### src/rtl/neighbor_exchange_receiver_pkg.sv
// Shared types and constants for the neighbor halo exchange receiver.
// Covers the eight-port topology, the default tile geometry and the FSM state encoding.
package neighbor_exchange_receiver_pkg;

    localparam int NEIGHBOR_COUNT    = 8;
    localparam int PTR_W             = $clog2(NEIGHBOR_COUNT);
    localparam int TILE_SIZE_DEFAULT = 128;
    localparam int CW                = $clog2(TILE_SIZE_DEFAULT);
    localparam int VALUE_W           = 8;

    typedef struct packed {
        logic [CW-1:0]      row;
        logic [CW-1:0]      column;
        logic [VALUE_W-1:0] value;
    } halo_entry_t;

    typedef enum logic [1:0] {
        ST_IDLE,
        ST_EXCHANGE,
        ST_DRAIN,
        ST_DONE
    } state_t;

    // First requester at or after ptr, wrapping; returns ptr when nothing requests.
    function automatic logic [PTR_W-1:0] rr_pick(input logic [NEIGHBOR_COUNT-1:0] req,
                                                 input logic [PTR_W-1:0]          ptr);
        logic [PTR_W-1:0] idx;
        rr_pick = ptr;
        for (int k = NEIGHBOR_COUNT - 1; k >= 0; k--) begin
            idx = ptr + PTR_W'(k);
            if (req[idx]) begin
                rr_pick = idx;
            end
        end
    endfunction

endpackage

### src/rtl/neighbor_exchange_receiver_fifo.sv
// Per-neighbor FIFO with push, pop, count and full/empty flags.
// Reads come straight from storage, so the head entry is visible in the same cycle it is popped.
module neighbor_fifo #(
    parameter int WIDTH = 22,
    parameter int DEPTH = 4
) (
    input  logic                     clk,
    input  logic                     reset_n,
    input  logic                     push_i,
    input  logic [WIDTH-1:0]         push_data_i,
    input  logic                     pop_i,
    output logic [WIDTH-1:0]         pop_data_o,
    output logic [$clog2(DEPTH):0]   count_o,
    output logic                     full_o,
    output logic                     empty_o
);

    localparam int AW = $clog2(DEPTH);

    logic [WIDTH-1:0] mem_q [DEPTH];
    logic [AW-1:0]    wr_ptr_q, wr_ptr_d;
    logic [AW-1:0]    rd_ptr_q, rd_ptr_d;
    logic [AW:0]      count_q, count_d;
    logic             do_push, do_pop;

    assign full_o     = (count_q == (AW+1)'(DEPTH));
    assign empty_o    = (count_q == '0);
    assign count_o    = count_q;
    assign pop_data_o = mem_q[rd_ptr_q];

    assign do_push = push_i && !full_o;
    assign do_pop  = pop_i && !empty_o;

    always_comb begin
        wr_ptr_d = wr_ptr_q;
        rd_ptr_d = rd_ptr_q;
        count_d  = count_q;
        if (do_push) begin
            wr_ptr_d = wr_ptr_q + AW'(1);
        end
        if (do_pop) begin
            rd_ptr_d = rd_ptr_q + AW'(1);
        end
        case ({do_push, do_pop})
            2'b10:   count_d = count_q + (AW+1)'(1);
            2'b01:   count_d = count_q - (AW+1)'(1);
            default: count_d = count_q;
        endcase
    end

    always_ff @(posedge clk or negedge reset_n) begin
        if (!reset_n) begin
            wr_ptr_q <= '0;
            rd_ptr_q <= '0;
            count_q  <= '0;
        end else begin
            wr_ptr_q <= wr_ptr_d;
            rd_ptr_q <= rd_ptr_d;
            count_q  <= count_d;
        end
    end

    always_ff @(posedge clk) begin
        if (do_push) begin
            mem_q[wr_ptr_q] <= push_data_i;
        end
    end

endmodule

### src/rtl/neighbor_exchange_receiver.sv
// Collects halo partial sums from eight neighbors into per-port FIFOs and merges them
// round-robin into a single accumulator write port with ready/valid hold semantics.
//   state    | meaning
//   IDLE     | waiting for start; all ports closed
//   EXCHANGE | ports open until every neighbor has flagged done
//   DRAIN    | ports closed, emptying FIFOs and output register
//   DONE     | one-cycle completion pulse, then back to IDLE
module neighbor_exchange_receiver
    import neighbor_exchange_receiver_pkg::*;
#(
    parameter int TILE_SIZE  = TILE_SIZE_DEFAULT,
    parameter int FIFO_DEPTH = 4
) (
    input  logic                          clk,
    input  logic                          reset_n,
    input  logic                          start,
    input  logic [VALUE_W-1:0]            neighbor_input_value        [NEIGHBOR_COUNT],
    input  logic [$clog2(TILE_SIZE)-1:0]  neighbor_input_row          [NEIGHBOR_COUNT],
    input  logic [$clog2(TILE_SIZE)-1:0]  neighbor_input_column       [NEIGHBOR_COUNT],
    input  logic [NEIGHBOR_COUNT-1:0]     neighbor_input_write_enable,
    input  logic [NEIGHBOR_COUNT-1:0]     neighbor_exchange_done,
    output logic [NEIGHBOR_COUNT-1:0]     neighbor_cts,
    output logic [$clog2(TILE_SIZE)-1:0]  accum_row,
    output logic [$clog2(TILE_SIZE)-1:0]  accum_column,
    output logic [VALUE_W-1:0]            accum_value,
    output logic                          accum_write_enable,
    input  logic                          accum_ready,
    output logic                          exchange_complete,
    output logic                          overflow_error
);

    localparam int COORD_W = $clog2(TILE_SIZE);
    localparam int ENTRY_W = 2 * COORD_W + VALUE_W;
    localparam int CNT_W   = $clog2(FIFO_DEPTH) + 1;

    state_t                    state_q, state_d;
    logic [NEIGHBOR_COUNT-1:0] done_latched_q, done_latched_d;
    logic [PTR_W-1:0]          rr_ptr_q, rr_ptr_d;
    logic                      out_valid_q, out_valid_d;
    logic [COORD_W-1:0]        out_row_q, out_row_d;
    logic [COORD_W-1:0]        out_column_q, out_column_d;
    logic [VALUE_W-1:0]        out_value_q, out_value_d;
    logic                      overflow_q, overflow_d;

    logic [NEIGHBOR_COUNT-1:0] fifo_push, fifo_pop, fifo_full, fifo_empty, port_open;
    logic [ENTRY_W-1:0]        fifo_pop_data [NEIGHBOR_COUNT];
    logic [CNT_W-1:0]          fifo_count    [NEIGHBOR_COUNT];

    logic                      out_free, grant_vld;
    logic [PTR_W-1:0]          grant_idx;

    for (genvar i = 0; i < NEIGHBOR_COUNT; i++) begin : g_port
        assign port_open[i] = (state_q == ST_EXCHANGE) && !done_latched_q[i]
                              && (fifo_count[i] < CNT_W'(FIFO_DEPTH));
        assign fifo_push[i] = neighbor_input_write_enable[i] && port_open[i] && !fifo_full[i];

        neighbor_fifo #(
            .WIDTH (ENTRY_W),
            .DEPTH (FIFO_DEPTH)
        ) u_fifo (
            .clk         (clk),
            .reset_n     (reset_n),
            .push_i      (fifo_push[i]),
            .push_data_i ({neighbor_input_row[i], neighbor_input_column[i], neighbor_input_value[i]}),
            .pop_i       (fifo_pop[i]),
            .pop_data_o  (fifo_pop_data[i]),
            .count_o     (fifo_count[i]),
            .full_o      (fifo_full[i]),
            .empty_o     (fifo_empty[i])
        );
    end

    // The output slot frees up either because it is empty or because its entry leaves this cycle.
    assign out_free  = !out_valid_q || accum_ready;
    assign grant_idx = rr_pick(~fifo_empty, rr_ptr_q);
    assign grant_vld = (|(~fifo_empty)) && out_free;
    assign fifo_pop  = grant_vld ? (NEIGHBOR_COUNT'(1) << grant_idx) : '0;

    always_comb begin
        out_valid_d  = out_valid_q;
        out_row_d    = out_row_q;
        out_column_d = out_column_q;
        out_value_d  = out_value_q;
        rr_ptr_d     = rr_ptr_q;
        if (grant_vld) begin
            out_valid_d = 1'b1;
            {out_row_d, out_column_d, out_value_d} = fifo_pop_data[grant_idx];
            rr_ptr_d    = grant_idx + PTR_W'(1);
        end else if (accum_ready) begin
            out_valid_d = 1'b0;
        end
    end

    always_comb begin
        state_d        = state_q;
        done_latched_d = done_latched_q;
        overflow_d     = overflow_q | (|(neighbor_input_write_enable & ~port_open));
        case (state_q)
            ST_IDLE: begin
                if (start) begin
                    state_d        = ST_EXCHANGE;
                    done_latched_d = '0;
                end
            end
            ST_EXCHANGE: begin
                done_latched_d = done_latched_q | neighbor_exchange_done;
                if (&done_latched_q) begin
                    state_d = ST_DRAIN;
                end
            end
            ST_DRAIN: begin
                if ((&fifo_empty) && !out_valid_q) begin
                    state_d = ST_DONE;
                end
            end
            ST_DONE: begin
                state_d = ST_IDLE;
            end
            default: begin
                state_d = ST_IDLE;
            end
        endcase
    end

    always_ff @(posedge clk or negedge reset_n) begin
        if (!reset_n) begin
            state_q        <= ST_IDLE;
            done_latched_q <= '0;
            rr_ptr_q       <= '0;
            out_valid_q    <= 1'b0;
            out_row_q      <= '0;
            out_column_q   <= '0;
            out_value_q    <= '0;
            overflow_q     <= 1'b0;
        end else begin
            state_q        <= state_d;
            done_latched_q <= done_latched_d;
            rr_ptr_q       <= rr_ptr_d;
            out_valid_q    <= out_valid_d;
            out_row_q      <= out_row_d;
            out_column_q   <= out_column_d;
            out_value_q    <= out_value_d;
            overflow_q     <= overflow_d;
        end
    end

    assign neighbor_cts       = port_open;
    assign accum_row          = out_row_q;
    assign accum_column       = out_column_q;
    assign accum_value        = out_value_q;
    assign accum_write_enable = out_valid_q;
    assign exchange_complete  = (state_q == ST_DONE);
    assign overflow_error     = overflow_q;

endmodule

### config.mk
export PLATFORM = asap7
export DESIGN_NAME = neighbor_exchange_receiver
export DESIGN_NICKNAME = d
export VERILOG_FILES = /design/src/rtl/neighbor_exchange_receiver_pkg.sv /design/src/rtl/neighbor_exchange_receiver_fifo.sv /design/src/rtl/neighbor_exchange_receiver.sv
export SDC_FILE = /design/constraint.sdc
export NUM_CORES = 1
export LEC_CHECK = 0
export ABC_AREA = 1
export BUFFER_PORTS_ARGS = -buffer_cell BUFx2_ASAP7_75t_R
export CORE_MARGIN = 1.2
export CORE_UTILIZATION = 25
export CORNER = BC
export CTS_BUF_LIST = BUFx4_ASAP7_75t_R BUFx8_ASAP7_75t_R
export CTS_CLUSTER_DIAMETER = 5
export DETAILED_ROUTE_END_ITERATION = 10
export PLACE_DENSITY = 0.47
export SLEW_MARGIN = 25
export SYNTH_ARGS = -nofsm -noshare
export SYNTH_HDL_FRONTEND = slang
export SYNTH_SLANG_ARGS = --single-unit
### constraint.sdc
# times in ps, capacitances in fF
create_clock -name clk -period 1000 [get_ports clk]
set_input_delay 150 -clock clk [delete_from_list [all_inputs] [get_ports clk]]
set_output_delay 150 -clock clk [all_outputs]
set_load 0.5 [all_outputs]
== Word level (Yosys, flattened, before mapping) ==
Memories as Yosys holds them, arrays and structs flattened.
Cells that the tools add are included.

* Memories kept: 8
* Register bits after elaboration: 93
* Input port bits: 196
* RAM bits: 704
* Output and inout bits: 33
* Logic and storage cells: 295

* Equality and inequality tests: 30
* Shifts and indexed selects: 1
* Mux-type cells: 60
* Bitwise gates (word level): 6
* Reduce and logical (&&, ||, !) cells: 101
* $add $sub $neg: 40
* Magnitude comparators: 17

{| class="wikitable"
|+ Memory list
! name !! words !! width !! read ports !! clocked after Yosys merged registers in !! wr ports !! RTL line !! RTL
|-
| g_port[0].u_fifo.mem_q || 4 || 22 || 1 || 0 || 1 || neighbor_exchange_receiver_fifo.sv:20 || <nowiki>logic [WIDTH-1:0] mem_q [DEPTH];</nowiki>
|-
| g_port[1].u_fifo.mem_q || 4 || 22 || 1 || 0 || 1 || neighbor_exchange_receiver_fifo.sv:20 ||
|-
| g_port[2].u_fifo.mem_q || 4 || 22 || 1 || 0 || 1 || neighbor_exchange_receiver_fifo.sv:20 ||
|-
| g_port[3].u_fifo.mem_q || 4 || 22 || 1 || 0 || 1 || neighbor_exchange_receiver_fifo.sv:20 ||
|-
| g_port[4].u_fifo.mem_q || 4 || 22 || 1 || 0 || 1 || neighbor_exchange_receiver_fifo.sv:20 ||
|-
| g_port[5].u_fifo.mem_q || 4 || 22 || 1 || 0 || 1 || neighbor_exchange_receiver_fifo.sv:20 ||
|-
| +2 memories || n/a || n/a || n/a || n/a || n/a || n/a ||
|}

{| class="wikitable"
|+ Operator list
! kind !! count
|-
| $bmux 22 s3 || 1
|-
| $logic_and 1x1->1 || 50
|-
| $pmux 3 s2 || 8
|-
| $mux 22 || 2
|-
| $add 2x1->2 const B || 16
|-
| $lt 3x4->1 const B || 8
|-
| $add 3x1->3 const B || 10
|-
| $mux 1 || 26
|-
| $logic_not 1->1 || 25
|-
| $bmux 1 s3 || 8
|-
| $eq 3x3->1 const B || 8
|-
| $logic_not 3->1 || 8
|-
| $lt 3x3->1 const B || 8
|-
| $mux 3 || 8
|-
| $sub 3x1->3 const B || 8
|-
| $eq 2x2->1 const B || 10
|-
| $reduce_bool 2->1 || 10
|-
| $eq 2x1->1 const B || 9
|-
| $mux 8 || 2
|-
| $not 8->8 || 2
|-
| $pmux 8 s2 || 1
|-
| $reduce_and 8->1 || 2
|-
| $reduce_or 8->1 || 2
|-
| $add 3x3->3 const B || 4
|-
| other kinds (15) || 19
|}

== Depth between registers and ports, before layout ==
Gate-level depths: netlist of the first run.

* Depth in word-level cells: 17
* Depth in mapped cells: 20
* Mapped depth without buffers: 17

== Hierarchy ==
Synthesis of the first run repeated with hierarchy kept, for this count alone.

* Cell total of the unflattened synthesis: 4768
* Area, all modules: 602.810 µm²

{| class="wikitable"
|+ Modules (own cells, without submodules)
! module !! instances !! cells each !! area an instance (µm²)
|-
| neighbor_fifo (g_port[4].u_fifo ...) || 4 || 483 || 64.546
|-
| neighbor_fifo (g_port[0].u_fifo ...) || 3 || 451 || 61.921
|-
| neighbor_exchange_receiver || 1 || 914 || 89.988
|-
| neighbor_fifo (g_port[2].u_fifo) || 1 || 569 || 68.876
|}

== Worst setup path after synthesis of the first run ==
OpenSTA, ideal clock, no wires.

* Path kind: input to register
* From: input accum_ready
* To: register g_port[3].u_fifo.count_q[1]
* Stages: 10
* Path buffers: 2
* Data required time: 985.0 ps
* Path slack: 637.0 ps
* Arrival: 348.0 ps
* Cells stage by stage: INVx1 AO21x1 BUFx2 INVx1 AND2x2 BUFx2 NAND3x1 NAND2x1 OR2x2 NAND2x1

* Cells in the longest elaborated chain, start to end: 6
* Elaborated cells between the ends (all ways): 8

{| class="wikitable"
|+ Ends and longest elaborated chain
! item !! RTL line !! RTL
|-
| start: declaration || neighbor_exchange_receiver.sv:27 || <nowiki>input logic accum_ready,</nowiki>
|-
| $logic_or 1x1->1 * || neighbor_exchange_receiver.sv:74 || <nowiki>assign out_free = !out_valid_q || accum_ready;</nowiki>
|-
| $logic_and 1x1->1 * || neighbor_exchange_receiver.sv:76 || <nowiki>assign grant_vld = (|(~fifo_empty)) && out_free;</nowiki>
|-
| $mux 8 * || neighbor_exchange_receiver.sv:77 || <nowiki>assign fifo_pop = grant_vld ? (NEIGHBOR_COUNT'(1) << grant_idx) : '0;</nowiki>
|-
| $logic_and 1x1->1 * || neighbor_exchange_receiver_fifo.sv:32 || <nowiki>assign do_pop = pop_i && !empty_o;</nowiki>
|-
| $eq 2x1->1 or $eq 2x2->1 (tied branches) || neighbor_exchange_receiver_fifo.sv:44 || <nowiki>case ({do_push, do_pop})</nowiki>
|-
| $pmux 3 s2 or $reduce_bool 2->1 (tied branches) || n/a ||
|-
| end signal: assignment || neighbor_exchange_receiver_fifo.sv:59 || <nowiki>count_q <= count_d;</nowiki>
|-
| end: declaration || neighbor_exchange_receiver_fifo.sv:23 || <nowiki>logic [AW:0] count_q, count_d;</nowiki>
|}

Mark *: on every way between the ends. The rest lies on a longest branch, timed or not.
A chain may end at the register's enable or synchronous reset.

== Final worst setup path of the first run ==
* From: register rr_ptr_q[0]
* To: register g_port[3].u_fifo.rd_ptr_q[1]

* Cells in the longest elaborated chain, start to end: 14
* Elaborated cells between the ends (all ways): 34

{| class="wikitable"
|+ Ends and longest elaborated chain
! item !! RTL line !! RTL
|-
| start: declaration || neighbor_exchange_receiver.sv:38 || <nowiki>logic [PTR_W-1:0] rr_ptr_q, rr_ptr_d;</nowiki>
|-
| start signal: assignment || neighbor_exchange_receiver.sv:138 || <nowiki>rr_ptr_q <= rr_ptr_d;</nowiki>
|-
| $add 3x3->3 || neighbor_exchange_receiver_pkg.sv:30 || <nowiki>idx = ptr + PTR_W'(k);</nowiki>
|-
| $bmux 1 s3 || neighbor_exchange_receiver_pkg.sv:31 || <nowiki>if (req[idx]) begin</nowiki>
|-
| $mux 1 (implied by the code) || neighbor_exchange_receiver_pkg.sv:31 ||
|-
| $mux 3 (7 in a row) || neighbor_exchange_receiver_pkg.sv:31 ||
|-
| $mux 3 * || neighbor_exchange_receiver_pkg.sv:31 ||
|-
| $shl 1x3->8 * || neighbor_exchange_receiver.sv:77 ||
|-
| $mux 8 * || neighbor_exchange_receiver.sv:77 ||
|-
| $logic_and 1x1->1 * || neighbor_exchange_receiver_fifo.sv:32 ||
|-
| end signal: assignment || neighbor_exchange_receiver_fifo.sv:58 || <nowiki>rd_ptr_q <= rd_ptr_d;</nowiki>
|-
| end: declaration || neighbor_exchange_receiver_fifo.sv:22 || <nowiki>logic [AW-1:0] rd_ptr_q, rd_ptr_d;</nowiki>
|}

Mark *: on every way between the ends. The rest lies on a longest branch, timed or not. The select of a mux whose other input is x is not followed.

==> results of run 1 <==
## cell type report
type	count	area [um2]	share of cell area
clock inverters	86	9.258	0.01536
inverters	123	5.468	0.009072
flip-flops and latches	797	240.5	0.3991
well taps	431	12.57	0.02085
multi-input cells	2994	279.2	0.4633
repair buffers	273	21.26	0.03527
tie cells	93	4.068	0.006749
clock buffers	182	30.31	0.05029
## worst paths after layout
kind / cells past startpoint / to / slack (ps)
worst max-delay path: 14 / g_port[3].u_fifo.rd_ptr_q[1] / 359
worst min-delay path: 1 / g_port[7].u_fifo.count_o[2] / 41
worst max register to register: 14 / g_port[3].u_fifo.rd_ptr_q[1] / 359
worst min register to register: 1 / g_port[7].u_fifo.count_o[2] / 41
max in group asynchronous: 2 / accum_column[0] / 796
min in group asynchronous: 1 / g_port[1].u_fifo.rd_ptr_q[0] / 98
## power groups by stage
stage | registers, mW | logic (mW) | clock network (mW)
finish | 1.36 | 3.16 | 1.41
global route | 1.36 | 3.29 | 1.48
CTS | 1.36 | 3.17 | 1.43
detailed placement | 1.40 | 3.16 | 0
global placement | 1.40 | 3.13 | 0
floorplan | 1.34 | 2.60 | 0
## cell families after synthesis
family | after synthesis
simple gates | 1299
xor+xnor | 48
other cells | 1
flops | 797
compound gates | 1647
buf+inv | 414
## through the flow
stage	cells	setup WS (ps)	area [um2]
global route	4979	339.3	602.7
floorplan	4298	637.0	551.0
detailed placement	4711	375.4	563.1
finish	4979	359.4	602.7
CTS	4979	367.0	602.7
global placement	4703	379.4	561.7
## cells in the final DEF, fill, tap and decap left out, drive strengths merged, types with 10 or more instances in the layout
master     netlist  final
XOR2            40     40
AOI21           92     92
OR3             11     11
INV            123    199
CKINVDC          0     10
NOR2           502    502
OA21           265    265
TIEHI            1     93
DFFASRHQN       93     93
NAND2          655    655
AO21          1161   1161
NAND3           22     22
BUF            291    455
NOR3            10     10
DFFHQN         704    704
OAI21          117    117
AND2            61     61
AND3            29     29
## metal layers
metal / vias up / global-route usage
M1: 14420 / -
M2: 21280 / 0.1786
M3: 1507 / 0.1361
M4: 356 / 0.02342
M5: 4 / 0.02496
M6: 0 / 0
M7: - / 0
## flip-flops by register name, summed over array words and instances, names as in the netlist
| name | count |
|---|---|
| accum_row | 7 |
| state_q | 2 |
| g_port.u_fifo.count_o | 24 |
| accum_value | 8 |
| rr_ptr_q | 3 |
| g_port.u_fifo.mem_q | 704 |
| overflow_error | 1 |
| g_port.u_fifo.wr_ptr_q | 16 |
| accum_write_enable | 1 |
| accum_column | 7 |
| g_port.u_fifo.rd_ptr_q | 16 |
| done_latched_q | 8 |
==> summary.md, run 1 <==
The run finished with clean final reports. The required time at the endpoint of the critical path is 1064 ps, and the reported max-cap violation count is 0. After clock tree synthesis, the clock-pin slew on the worst setup and hold paths is 10 ps. For the initial core utilization, the log shows 0.2522. The commonest cells after synthesis are 1161 x AO21x1_ASAP7_75t_R, 704 x DFFHQNx1_ASAP7_75t_R, 652 x NAND2x1_ASAP7_75t_R, 499 x NOR2x1_ASAP7_75t_R, 279 x BUFx2_ASAP7_75t_R.

The worst hold path belongs to the class flop to flop. Clock power share: 0.238. For the worst setup path, the data arrival time is 704 ps. In this design, the stage delay of the slowest critical-path cell is 105 ps.

The worst hold slack after final layout was 41.02 ps. The net count of the finished layout came out at 4621. The worst register-to-register path begins at rr_ptr_q[0]. In this run, synthesis produced a sequential element count of 797. The via count of the first global-routing pass is 32420.

Count of buffers from port buffering: 228. The critical path class was flop to flop. The critical path goes through INVx2, OAI21x1, AOI21x1, OAI21x1, NAND2x1, INVx2, OAI21x1, AOI21x1, NOR3x1, NOR2x2, NAND2x2, NOR2x1, NAND2x1, XOR2x2.

The area fraction in compound gates after synthesis works out to 0.2829. The congestion estimate from routability-driven global placement came to 0.5828. For the die footprint, the log shows 0.002418 mm2. The switching portion of total power is 0.4419, and the first-pass iteration count of the detailed router is 4. The largest family of logic cells by synthesized area was compound AO/OA/AOI/OAI gates. The synthesized design spends more area on one cell type than any other, namely DFFHQNx1_ASAP7_75t_R.

The longest clock path from root to sink contains 3 buffers. The post-synthesis async set-or-reset flop share is 0.1167. The die is 49.18 um tall. The worst setup path startpoint is rr_ptr_q[0].

The tools report the number of hold-slack violations in the final timing report as 0. In this run the mean area of a mapped cell was 0.1301 um2. The part of the cycle the worst path needs was 0.6406. The most frequent cell on the critical path was OAI21x1_ASAP7_75t_R. After detailed routing, the number of vias per cell comes to 7.544. The number of gates resized after cts was 0; the distinct cell type count after synthesis was 36. The run gives 610 as the iteration-0 DRC count of the detailed router.

The maximum number of pins on one net before global-route repair was 53; the boundary pin count was 229. For the Yosys warning count, the log shows 1. The area share of the largest cell type after synthesis was 0.3753. In this run the core area contains 172 standard-cell rows. The tree is rooted in a BUFx8_ASAP7_75t_R. The startpoint type of the worst setup path is a flop. The clock arrives with 11.03 ps of skew. For the total of hold buffers inserted after clock tree synthesis, the log shows 0.

The headroom to the max-slew limit is 0.2764, and the largest voltage drop on the vdd net is 5.755 mV. After layout, the design draws a total of 5.927 mW. For this block, wires on M2 add up to 6.699 mm. The fraction of the mapped netlist area in adder cells was 0. The area of the core was 0.002169 mm2; the per-cell routed wire length was 3.090 um. Setup violations remaining at the end of the flow were counted as 0. Number of diodes added for antenna fixing: 0. TritonCTS built the clock tree. The area growth from synthesis to layout is 10.18%. The most common cell in the netlist is AO21x1_ASAP7_75t_R. STA classifies the critical path endpoint as a flop.

CTS saw 797 sinks. The logs give 0.07384 for the total global-route track usage and 4 for the H-tree depth. The global-route wire length before repair was 21.49 mm; the part of the power in combinational logic was 0.533. For this run the aggregate overflow at the end of global routing stands at 0. Post-CTS timing repair inserted 0 buffers for setup. Clock tree synthesis inserted a total of 143 buffers. For this run, the leading register cell type out of synthesis is DFFHQNx1_ASAP7_75t_R.

The final-report max-slew violation count was 0. The post-layout minimum cycle time works out to 640.6 ps. By area the synthesized netlist is led by DFFHQNx1_ASAP7_75t_R 38%, AO21x1_ASAP7_75t_R 19%, NAND2x1_ASAP7_75t_R 10%.

The share of final-layout standard cells stronger than drive strength 1 was 0.2047; the buffer and inverter count on the worst path was 2. In this design, the largest share of critical-path delay is due to simple AND/OR/NAND/NOR gates. The cell area power density is 9833 mW/mm2. The remaining design rule violation count is 0.

Summed over all failing endpoints, the final setup total negative slack is 0 ps. Internal power comes to 3.308 mW. The static power due to leakage was 368.4 nW. For the post-synthesis cell area, the log shows 547.0 um2. Critical path's slowest cell: DFFASRHQNx1_ASAP7_75t_R.

Measured along the x axis, the die boundary spans 49.18 um. Summed over all nets, wire length on M3 after detailed routing comes to 6.850 mm. The final core utilization was 0.2778; the detailed-route via count was 37560. Clock latency on the worst-skew pair, taken at its later pin, is 87 ps. The routed wire length on M4 is 1.107 mm. The post-synthesis share of cell area spent on and, or, nand and nor gates is 0.2134, and the post-synthesis xor/xnor area fraction is 0.01407.

The filler cells instantiated in the layout total 9889. The actual transition at the worst max-transition pin works out to 231.5 ps. The tools report the beginning of the worst hold path as g_port[7].u_fifo.count_o[2]. The post-DP HPWL is 10.51 mm. The run gives 0 as the remaining antenna violation count after routing.

The part of the power in registers is 0.229, and the maximum operating frequency is 1561 MHz. In this run the worst path has a maximum fanout of 45. Synthesis handed over a netlist of 4206 instances. The run gives 2.619 mW as the reported net switching power. The final layout contains routed wiring with a total length of 15.39 mm. Share of the yosys chip area belonging to registers: 0.4397. Setup repair after global routing left no endpoint under its margin.
No activity file was read; power rests on OpenSTA's default activity.
==> run 2: changes to the inputs <==
--- a/config.mk
+++ b/config.mk
@@ -13,7 +13,7 @@
 export CTS_BUF_LIST = BUFx4_ASAP7_75t_R BUFx8_ASAP7_75t_R
 export CTS_CLUSTER_DIAMETER = 5
 export DETAILED_ROUTE_END_ITERATION = 10
-export PLACE_DENSITY = 0.47
+export PLACE_DENSITY = 0.48
 export SLEW_MARGIN = 25
 export SYNTH_ARGS = -nofsm -noshare
 export SYNTH_HDL_FRONTEND = slang
==> constraint.sdc (replaced) <==
# times in ps, capacitances in fF
create_clock -name clk -period 550 [get_ports clk]
set_input_delay 82.5 -clock clk [delete_from_list [all_inputs] [get_ports clk]]
set_output_delay 82.5 -clock clk [all_outputs]
set_load 0.5 [all_outputs]
==> run 2 against run 1 <==
Maximum frequency grew 28%. Hold slack worse by 26 ps. Sequential cell count did not move. Clock power increased by 82%. Critical path depth up 2. Final area about the same. Largest cell class unchanged.
==> summary.md, run 2 (synthesized netlist as in run 1, its figures left out) <==
The mean number of vias per cell came out at 7.492 (-0.69%). The signal on the critical path passes through BUFx3, NOR2x1, XOR2x2, INVx1, OAI21x1, NAND2x2, INVx1, OAI21x1, AOI21x1, OAI21x1, AOI21x1, NOR2x2, NAND2x2, NOR2x1, NAND2x1, XOR2x2. The run gives 85 ps (-2 ps) as the source-to-sink clock delay at the later pin of the worst-skew pair. The tools report the CTS buffer count as 144 (+0.70%). For the die footprint, the log shows 0.002418 mm2 (unchanged). The net count of the finished layout is 4636 (+0.32%). Critical path's slowest cell: DFFASRHQNx1_ASAP7_75t_R. The worst register-to-register path ends at g_port[3].u_fifo.rd_ptr_q[1]. The maximum fanout encountered on the critical timing path is 24 (-47%).

The via count of the first global-routing pass came out at 32710 (+0.90%). The instance count along the most critical hold path is 2 (+1). Wire length reported by the detailed router: 15.16 mm (-1.5%).

In the layout the commonest cells are 1161 x AO21x1_ASAP7_75t_R, 704 x DFFHQNx1_ASAP7_75t_R, 651 x NAND2x1_ASAP7_75t_R. The first-pass iteration count of the detailed router is 4 (unchanged), and the post-DP HPWL is 10.45 mm (-0.63%). The tools report the capture endpoint of the worst hold path as g_port[0].u_fifo.mem_q[3][13].

The final setup TNS is 0 ps (unchanged), and the overall die width is 49.18 um (unchanged). The clock-pin slew of the registers on the worst-case setup and hold paths came out at 11 ps (about the same). The tools report the number of diodes added for antenna fixing as 0 (unchanged). The logs give 15.38 ps (-25.64 ps) for the worst hold slack after final layout and 797 (unchanged) for the number of clock sinks.

The total global-route track usage came out at 0.07341 (-0.0004264). The tools report the number of hold-slack violations in the final timing report as 0 (unchanged). The part of the cycle the worst path needs works out to 0.9109 (+0.2703).

The critical path in this run is classified as flop to flop. The depth of the worst register-to-register path was 16 (+2). The run gives 603.3 um2 (about the same) as the final design instance area without fill. For the M3 wire length, the log shows 6.693 mm (-2.3%). The boundary pin count is 229 (unchanged). The logs give 1.341 mm (+21%) for the routed wire length on M4 and 0 (unchanged) for the remaining antenna violation count after routing.

The required time at the endpoint of the critical path was 616 ps (-448 ps). The count of buffers from port buffering is 228 (unchanged). The initial core utilization was 0.2522 (unchanged). For the maximum number of pins on one net before global-route repair, the log shows 91 (+72%).

For the count of filler cells inserted in the layout, the log shows 9832 (-0.58%). For the remaining design rule violation count, the log shows 0 (unchanged). Setup repair after global routing left no endpoint under its margin.

The post-layout minimum cycle time works out to 501.0 ps (-139.6 ps). For the final core utilization, the log shows 0.2781 (about the same). The final-report max-slew violation count was 0 (unchanged); the maximum operating frequency was 1996 MHz (+28%).

The most common cell after layout, fill and taps aside is AO21x1_ASAP7_75t_R. The area growth from synthesis to layout is 10.28% (about the same), and the per-cell routed wire length is 3.037 um (-1.7%). The number of flip-flops under the largest register name is 704 (unchanged).

The M2 routed wirelength after detailed routing was 6.332 mm (-5.5%). The startpoint type of the worst setup path is a flop. The path category of the worst min-delay check was input port to flop.

The beginning of the worst register-to-register path is rr_ptr_q[0]. The run gives 4 (unchanged) as the H-tree depth. For the register area, the log shows 240.5 um2 (unchanged).

Ranked by flip-flop count, first place goes to g_port.u_fifo.mem_q. The actual transition at the worst max-transition pin came out at 231.8 ps (+0.2936 ps). The largest voltage drop on the vdd net is 12.90 mV (+120%). The run gives 21.47 mm (-0.12%) as the global-route wire length before repair.

The worst setup path is captured at a flop. The iteration-0 DRC count of the detailed router is 635 (+4.1%), and the number of gates resized after cts is 0 (unchanged). The flow ran to the end, and the final reports show no timing, DRC or antenna violations. Most frequent cell on the critical path: OAI21x1_ASAP7_75t_R. Static power due to leakage: 369.1 nW (+0.20%). The share of final-layout standard cells stronger than drive strength 1 was 0.2072 (+0.002486). The worst setup skew after layout was 8.053 ps (-2.979 ps). The worst stage delay on the critical path is 76 ps (-29 ps). The area of the core was 0.002169 mm2 (unchanged); the clock tree buffer depth was 3 (unchanged). The tools report the count of final setup violators as 0 (unchanged). The run gives 0 (unchanged) as the global-route congestion overflow total. TritonCTS built the clock tree. The placer congestion estimate is 0.5929 (+1.7%), and the reported max-cap violation count is 0 (unchanged). The vertical die dimension was 49.18 um (unchanged). The tools report the master cell of the clock root buffer as BUFx8_ASAP7_75t_R. The total placed instance area is 563.2 um2 (about the same), and the headroom to the max-slew limit is 0.2755 (-0.0009170).

For the detailed-route via count, the log shows 37400 (-0.43%). The area of the multi-input gates was 279.2 um2 (unchanged); the cell area power density was 17680 mW/mm2 (+80%). The run gives 172 (unchanged) as the site row count. Internal reg-to-reg setup slack: 49 ps (-310 ps). The data arrival time of the critical path came out at 567 ps (-138 ps).

Beginning of the worst hold path: neighbor_input_column[54].
==> run 2: cell count changes in the layout (fill, tap and decap cells not counted), sizes merged <==
cell / delta
INV: +4
BUF: +11
CKINVDC: -2
==> run 2: layout make-up <==
class / instances / share of cell area
sequential: 797 / 0.3987
tie: 93 / 0.006743
clock inverter: 88 / 0.01537
tap: 431 / 0.02083
inverter: 123 / 0.009063
timing repair buffer: 287 / 0.03642
multi-input combinational: 2994 / 0.4629
clock buffer: 179 / 0.04998
==> run 2: how the worst max path moves through the flow <==
stage	start	endpoint
finish	rr_ptr_q[0]	g_port[3].u_fifo.rd_ptr_q[1]
global route	rr_ptr_q[0]	g_port[7].u_fifo.count_o[0]
CTS	rr_ptr_q[0]	g_port[3].u_fifo.rd_ptr_q[1]
detailed placement	rr_ptr_q[0]	g_port[3].u_fifo.rd_ptr_q[1]
global placement	rr_ptr_q[0]	g_port[3].u_fifo.rd_ptr_q[1]
floorplan	rr_ptr_q[0]	g_port[0].u_fifo.count_o[0]
==> run 2: what timing repair did <==
action	4_1_cts	5_1_grt
endpoints found under the hold margin	14	0
hold buffers	7	0
setup buffers	0	0
endpoints found under the setup margin	0	0
==> run 2: critical path: cells and delay by family, from the launching register on <==
| family | cells | cell delay (ps) |
|---|---|---|
| simple gates | 6 | 201 |
| compound gates | 5 | 78 |
| flops | 1 | 76 |
| xor+xnor | 2 | 61 |
| buf+inv | 3 | 61 |
==> run 2: per-layer routing <==
layer	up-vias	share of wire	global-route usage
M1	14440	-	-
M2	21010	0.42	0.1713
M3	1585	0.44	0.1333
M4	365	0.088	0.02924
M5	2	0.052	0.02834
M6	0	0	0
M7	-	0	0
==> run 2: through the flow <==
step                setup slack (ps)  total power [mW]  cells
floorplan                      193.3             7.178   4298
global placement               52.90             8.181   4717
detailed placement             51.52             8.185   4717
CTS                            48.26             10.74   4991
global route                   29.24             11.06   4992
finish                         48.99             10.66   4992
==> run 2: power breakdown <==
part | leakage (nW) | total (mW) | internal (mW) | switching [mW]
logic | 240 | 5.67 | 2.04 | 3.63
clock network | 31.8 | 2.57 | 1.49 | 1.08
registers | 97.6 | 2.42 | 2.32 | 0.101
==> run 3: changes to the inputs <==
--- a/config.mk
+++ b/config.mk
@@ -13,7 +13,7 @@
 export CTS_BUF_LIST = BUFx4_ASAP7_75t_R BUFx8_ASAP7_75t_R
 export CTS_CLUSTER_DIAMETER = 5
 export DETAILED_ROUTE_END_ITERATION = 10
-export PLACE_DENSITY = 0.48
+export PLACE_DENSITY = 0.47
 export SLEW_MARGIN = 25
 export SYNTH_ARGS = -nofsm -noshare
 export SYNTH_HDL_FRONTEND = slang
==> constraint.sdc (replaced) <==
# times in ps, capacitances in fF
create_clock -name clk -period 495 [get_ports clk]
set_input_delay 74.25 -clock clk [delete_from_list [all_inputs] [get_ports clk]]
set_output_delay 74.25 -clock clk [all_outputs]
set_load 0.5 [all_outputs]
==> run 3 against run 2 <==
Sequential share of layout area is 0.88 points lower. Via count grew 2.7%. Final cell count rose by 3.8%.
==> summary.md, run 3 (synthesized netlist as in run 1, its figures left out) <==
The tools report the startpoint type of the worst setup path as a flop. The tools report the iteration-0 DRC count of the detailed router as 633 (-0.31%). Count of buffers from port buffering: 228 (unchanged). The tree is rooted in a BUFx8_ASAP7_75t_R. The required time at the endpoint of the critical path was 561 ps (-55 ps); the overall die width was 49.18 um (unchanged). The post-layout minimum cycle time came out at 470.4 ps (-30.65 ps). For the total global-route track usage, the log shows 0.07534 (+0.001925).

The register bank with the most flops was g_port.u_fifo.mem_q. Path category of the worst min-delay check: input port to flop. Count of final setup violators: 0 (unchanged). In the layout the commonest cells are 1161 x AO21x1_ASAP7_75t_R, 704 x DFFHQNx1_ASAP7_75t_R, 651 x NAND2x1_ASAP7_75t_R.

The M2 routed wirelength after detailed routing is 6.835 mm (+7.9%). The area growth from synthesis to layout works out to 12.76%. The final-report max-slew violation count came out at 0 (unchanged).

STA classifies the critical path endpoint as a flop. Leaving out fill and tap cells, the most frequent cell in the layout is AO21x1_ASAP7_75t_R. The tools report the post-DP HPWL as 10.91 mm (+4.4%). The number of hold-slack violations in the final timing report was 0 (unchanged); the wire length reported by the detailed router was 15.65 mm (+3.2%). Instance count along the most critical hold path: 2 (unchanged). TritonCTS built the clock tree. The cell area power density is 19190 mW/mm2 (+8.6%), and the global-route wire length before repair is 22.05 mm (+2.7%). For the number of diodes added for antenna fixing, the log shows 0 (unchanged). The clock tree buffer depth was 3 (unchanged); the maximum fanout encountered on the critical timing path was 18 (-25%). The run gives 1.151 mm (-14%) as the routed wire length on M4.

By startpoint and endpoint, the worst setup path is classified as flop to flop. The total chip power is 11.84 mW (+11%), and the site row count is 172 (unchanged). The minimum setup slack after placement is 35.57 ps (-15.96 ps). The reported max-cap violation count was 0 (unchanged). The run gives 378.1 nW (+2.4%) as the static power due to leakage.

The tools report the capture endpoint of the worst hold path as g_port[4].u_fifo.mem_q[3][18]. For the die footprint, the log shows 0.002418 mm2 (unchanged). The tools report the remaining design rule violation count as 0 (unchanged).

Setup repair after global routing left no endpoint under its margin. The area of the core came out at 0.002169 mm2 (unchanged). The tools report the beginning of the worst register-to-register path as rr_ptr_q[1]. The actual transition at the worst max-transition pin was 181.9 ps (-49.92 ps). The CTS buffer count is 147 (+2.1%). The run finished with clean final reports. The run gives 5182 (+3.8%) as the number of non-filler instances in the completed layout. The share of final-layout standard cells stronger than drive strength 1 works out to 0.2389 (+0.03171). The post-layout worst setup margin was 24.64 ps (-24.35 ps); the mean number of vias per cell was 7.413 (-1.1%). The part of the cycle the worst path needs was 0.9502 (+0.03929). The placer congestion estimate is 0.5803 (-2.1%). Via count of the first global-routing pass: 33230 (+1.6%).

The clock-pin slew of the registers on the worst-case setup and hold paths came out at 11 ps (about the same). The detailed-route via count came out at 38420 (+2.7%). The depth of the worst register-to-register path came out at 15 (-1).

The number of instances in the placed design came out at 4731 (+0.30%). The source-to-sink clock delay at the later pin of the worst-skew pair came out at 85 ps (about the same). The vertical die dimension is 49.18 um (unchanged).

The tools report the internal reg-to-reg setup slack as 25 ps (-24 ps). The tools report the M3 wire length as 7.053 mm (+5.4%). The worst hold slack after final layout was 11.75 ps (-3.621 ps); the remaining antenna violation count after routing was 0 (unchanged). The initial core utilization is 0.2522 (unchanged), and the headroom to the max-slew limit is 0.4315 (+0.1560). Endpoint of the lowest-slack register-to-register path: g_port[3].u_fifo.rd_ptr_q[1]. The H-tree depth was 4 (unchanged). The tools report the net count of the finished layout as 4826 (+4.1%).

The tools report the beginning of the worst hold path as neighbor_input_row[24]. The number of flip-flops under the largest register name is 704 (unchanged), and the global-route congestion overflow total is 0 (unchanged). The worst setup skew after layout was 7.736 ps (-0.3167 ps).

The first-pass iteration count of the detailed router is 4 (unchanged). The per-cell routed wire length was 3.019 um (-0.57%); the maximum number of pins on one net before global-route repair was 57 (-37%). The logs give 229 (unchanged) for the boundary pin count and 536 ps (-31 ps) for the data arrival time of the critical path. The final setup TNS is 0 ps (unchanged), and the number of clock sinks is 797 (unchanged). The maximum operating frequency is 2126 MHz (+6.5%), and the largest voltage drop on the vdd net is 13.42 mV (+4.0%).
-- run 3: cell count changes in the layout (fill, tap and decap cells not counted), sizes merged --
| cell | previous run | this run |
|---|---|---|
| BUF | 466 | 644 |
| CKINVDC | 8 | 6 |
| INV | 203 | 217 |
-- run 3: metrics by stage --
step / area (um2) / utilization
after detailed placement: 565.0 / 0.2605
after global placement: 565.0 / 0.2605
final: 616.8 / 0.2843
after floorplan: 551.0 / -
after CTS: 616.8 / 0.2843
after global routing: 616.8 / 0.2843
-- run 3: worst max path at each step --
stage	from	endpoint	slack, ps	cells after the start
2_1_floorplan	rr_ptr_q[0]	g_port[0].u_fifo.count_o[0]	138	17
3_3_place_gp	rr_ptr_q[1]	g_port[7].u_fifo.count_o[0]	37	16
3_5_place_dp	rr_ptr_q[1]	g_port[7].u_fifo.count_o[0]	36	16
4_1_cts	rr_ptr_q[1]	g_port[7].u_fifo.count_o[0]	32	16
5_1_grt	rr_ptr_q[1]	g_port[3].u_fifo.rd_ptr_q[1]	13	15
6_report	rr_ptr_q[1]	g_port[3].u_fifo.rd_ptr_q[1]	25	15
-- run 3: area by class of cell --
cell class | count | area (um2)
flip-flops and latches | 797 | 240.5
tie cells | 93 | 4.068
repair buffers | 474 | 36.32
clock buffers | 170 | 29.01
fillers | 9949 | 1552
well taps | 431 | 12.57
clock inverters | 100 | 9.608
inverters | 123 | 5.468
multi-input cells | 2994 | 279.2
-- run 3: repair_timing --
| item | 4_1_cts | 5_1_grt |
|---|---|---|
| setup buffers | 0 | 0 |
| hold buffers | 181 | 0 |
| gates resized for setup | 0 | 0 |
| hold endpoints to repair | 692 | 0 |
-- run 3: critical path: stages, from the launching register on --
cell and delay [ps]:
DFFASRHQNx1_ASAP7_75t_R 78, XOR2x2_ASAP7_75t_R 42, INVx3_ASAP7_75t_R 14, AOI21x1_ASAP7_75t_R 13, OAI21x1_ASAP7_75t_R 19, NAND2x2_ASAP7_75t_R 13
INVx1_ASAP7_75t_R 11, OAI21x1_ASAP7_75t_R 10, AOI21x1_ASAP7_75t_R 10, OAI21x1_ASAP7_75t_R 15, AOI21x1_ASAP7_75t_R 30, NOR2x2_ASAP7_75t_R 46
NAND2x2_ASAP7_75t_R 63, NOR2x1_ASAP7_75t_R 36, NAND2x1_ASAP7_75t_R 16, XOR2x2_ASAP7_75t_R 26
-- run 3: routing by layer --
| metal | vias to the layer above | share of wire | global-route usage |
|---|---|---|---|
| M7 | - | 0 | 0 |
| M6 | 0 | 0.00013 | 0 |
| M5 | 4 | 0.039 | 0.02198 |
| M4 | 393 | 0.074 | 0.02363 |
| M3 | 1637 | 0.45 | 0.1403 |
| M2 | 21560 | 0.44 | 0.1838 |
| M1 | 14820 | - | - |
-- run 3: report_power, final --
part,switching (mW),total [mW],internal (mW)
Combinational,4.07,6.34,2.28
Sequential,0.0962,2.67,2.57
Clock,1.21,2.82,1.61
Total,5.38,11.8,6.46
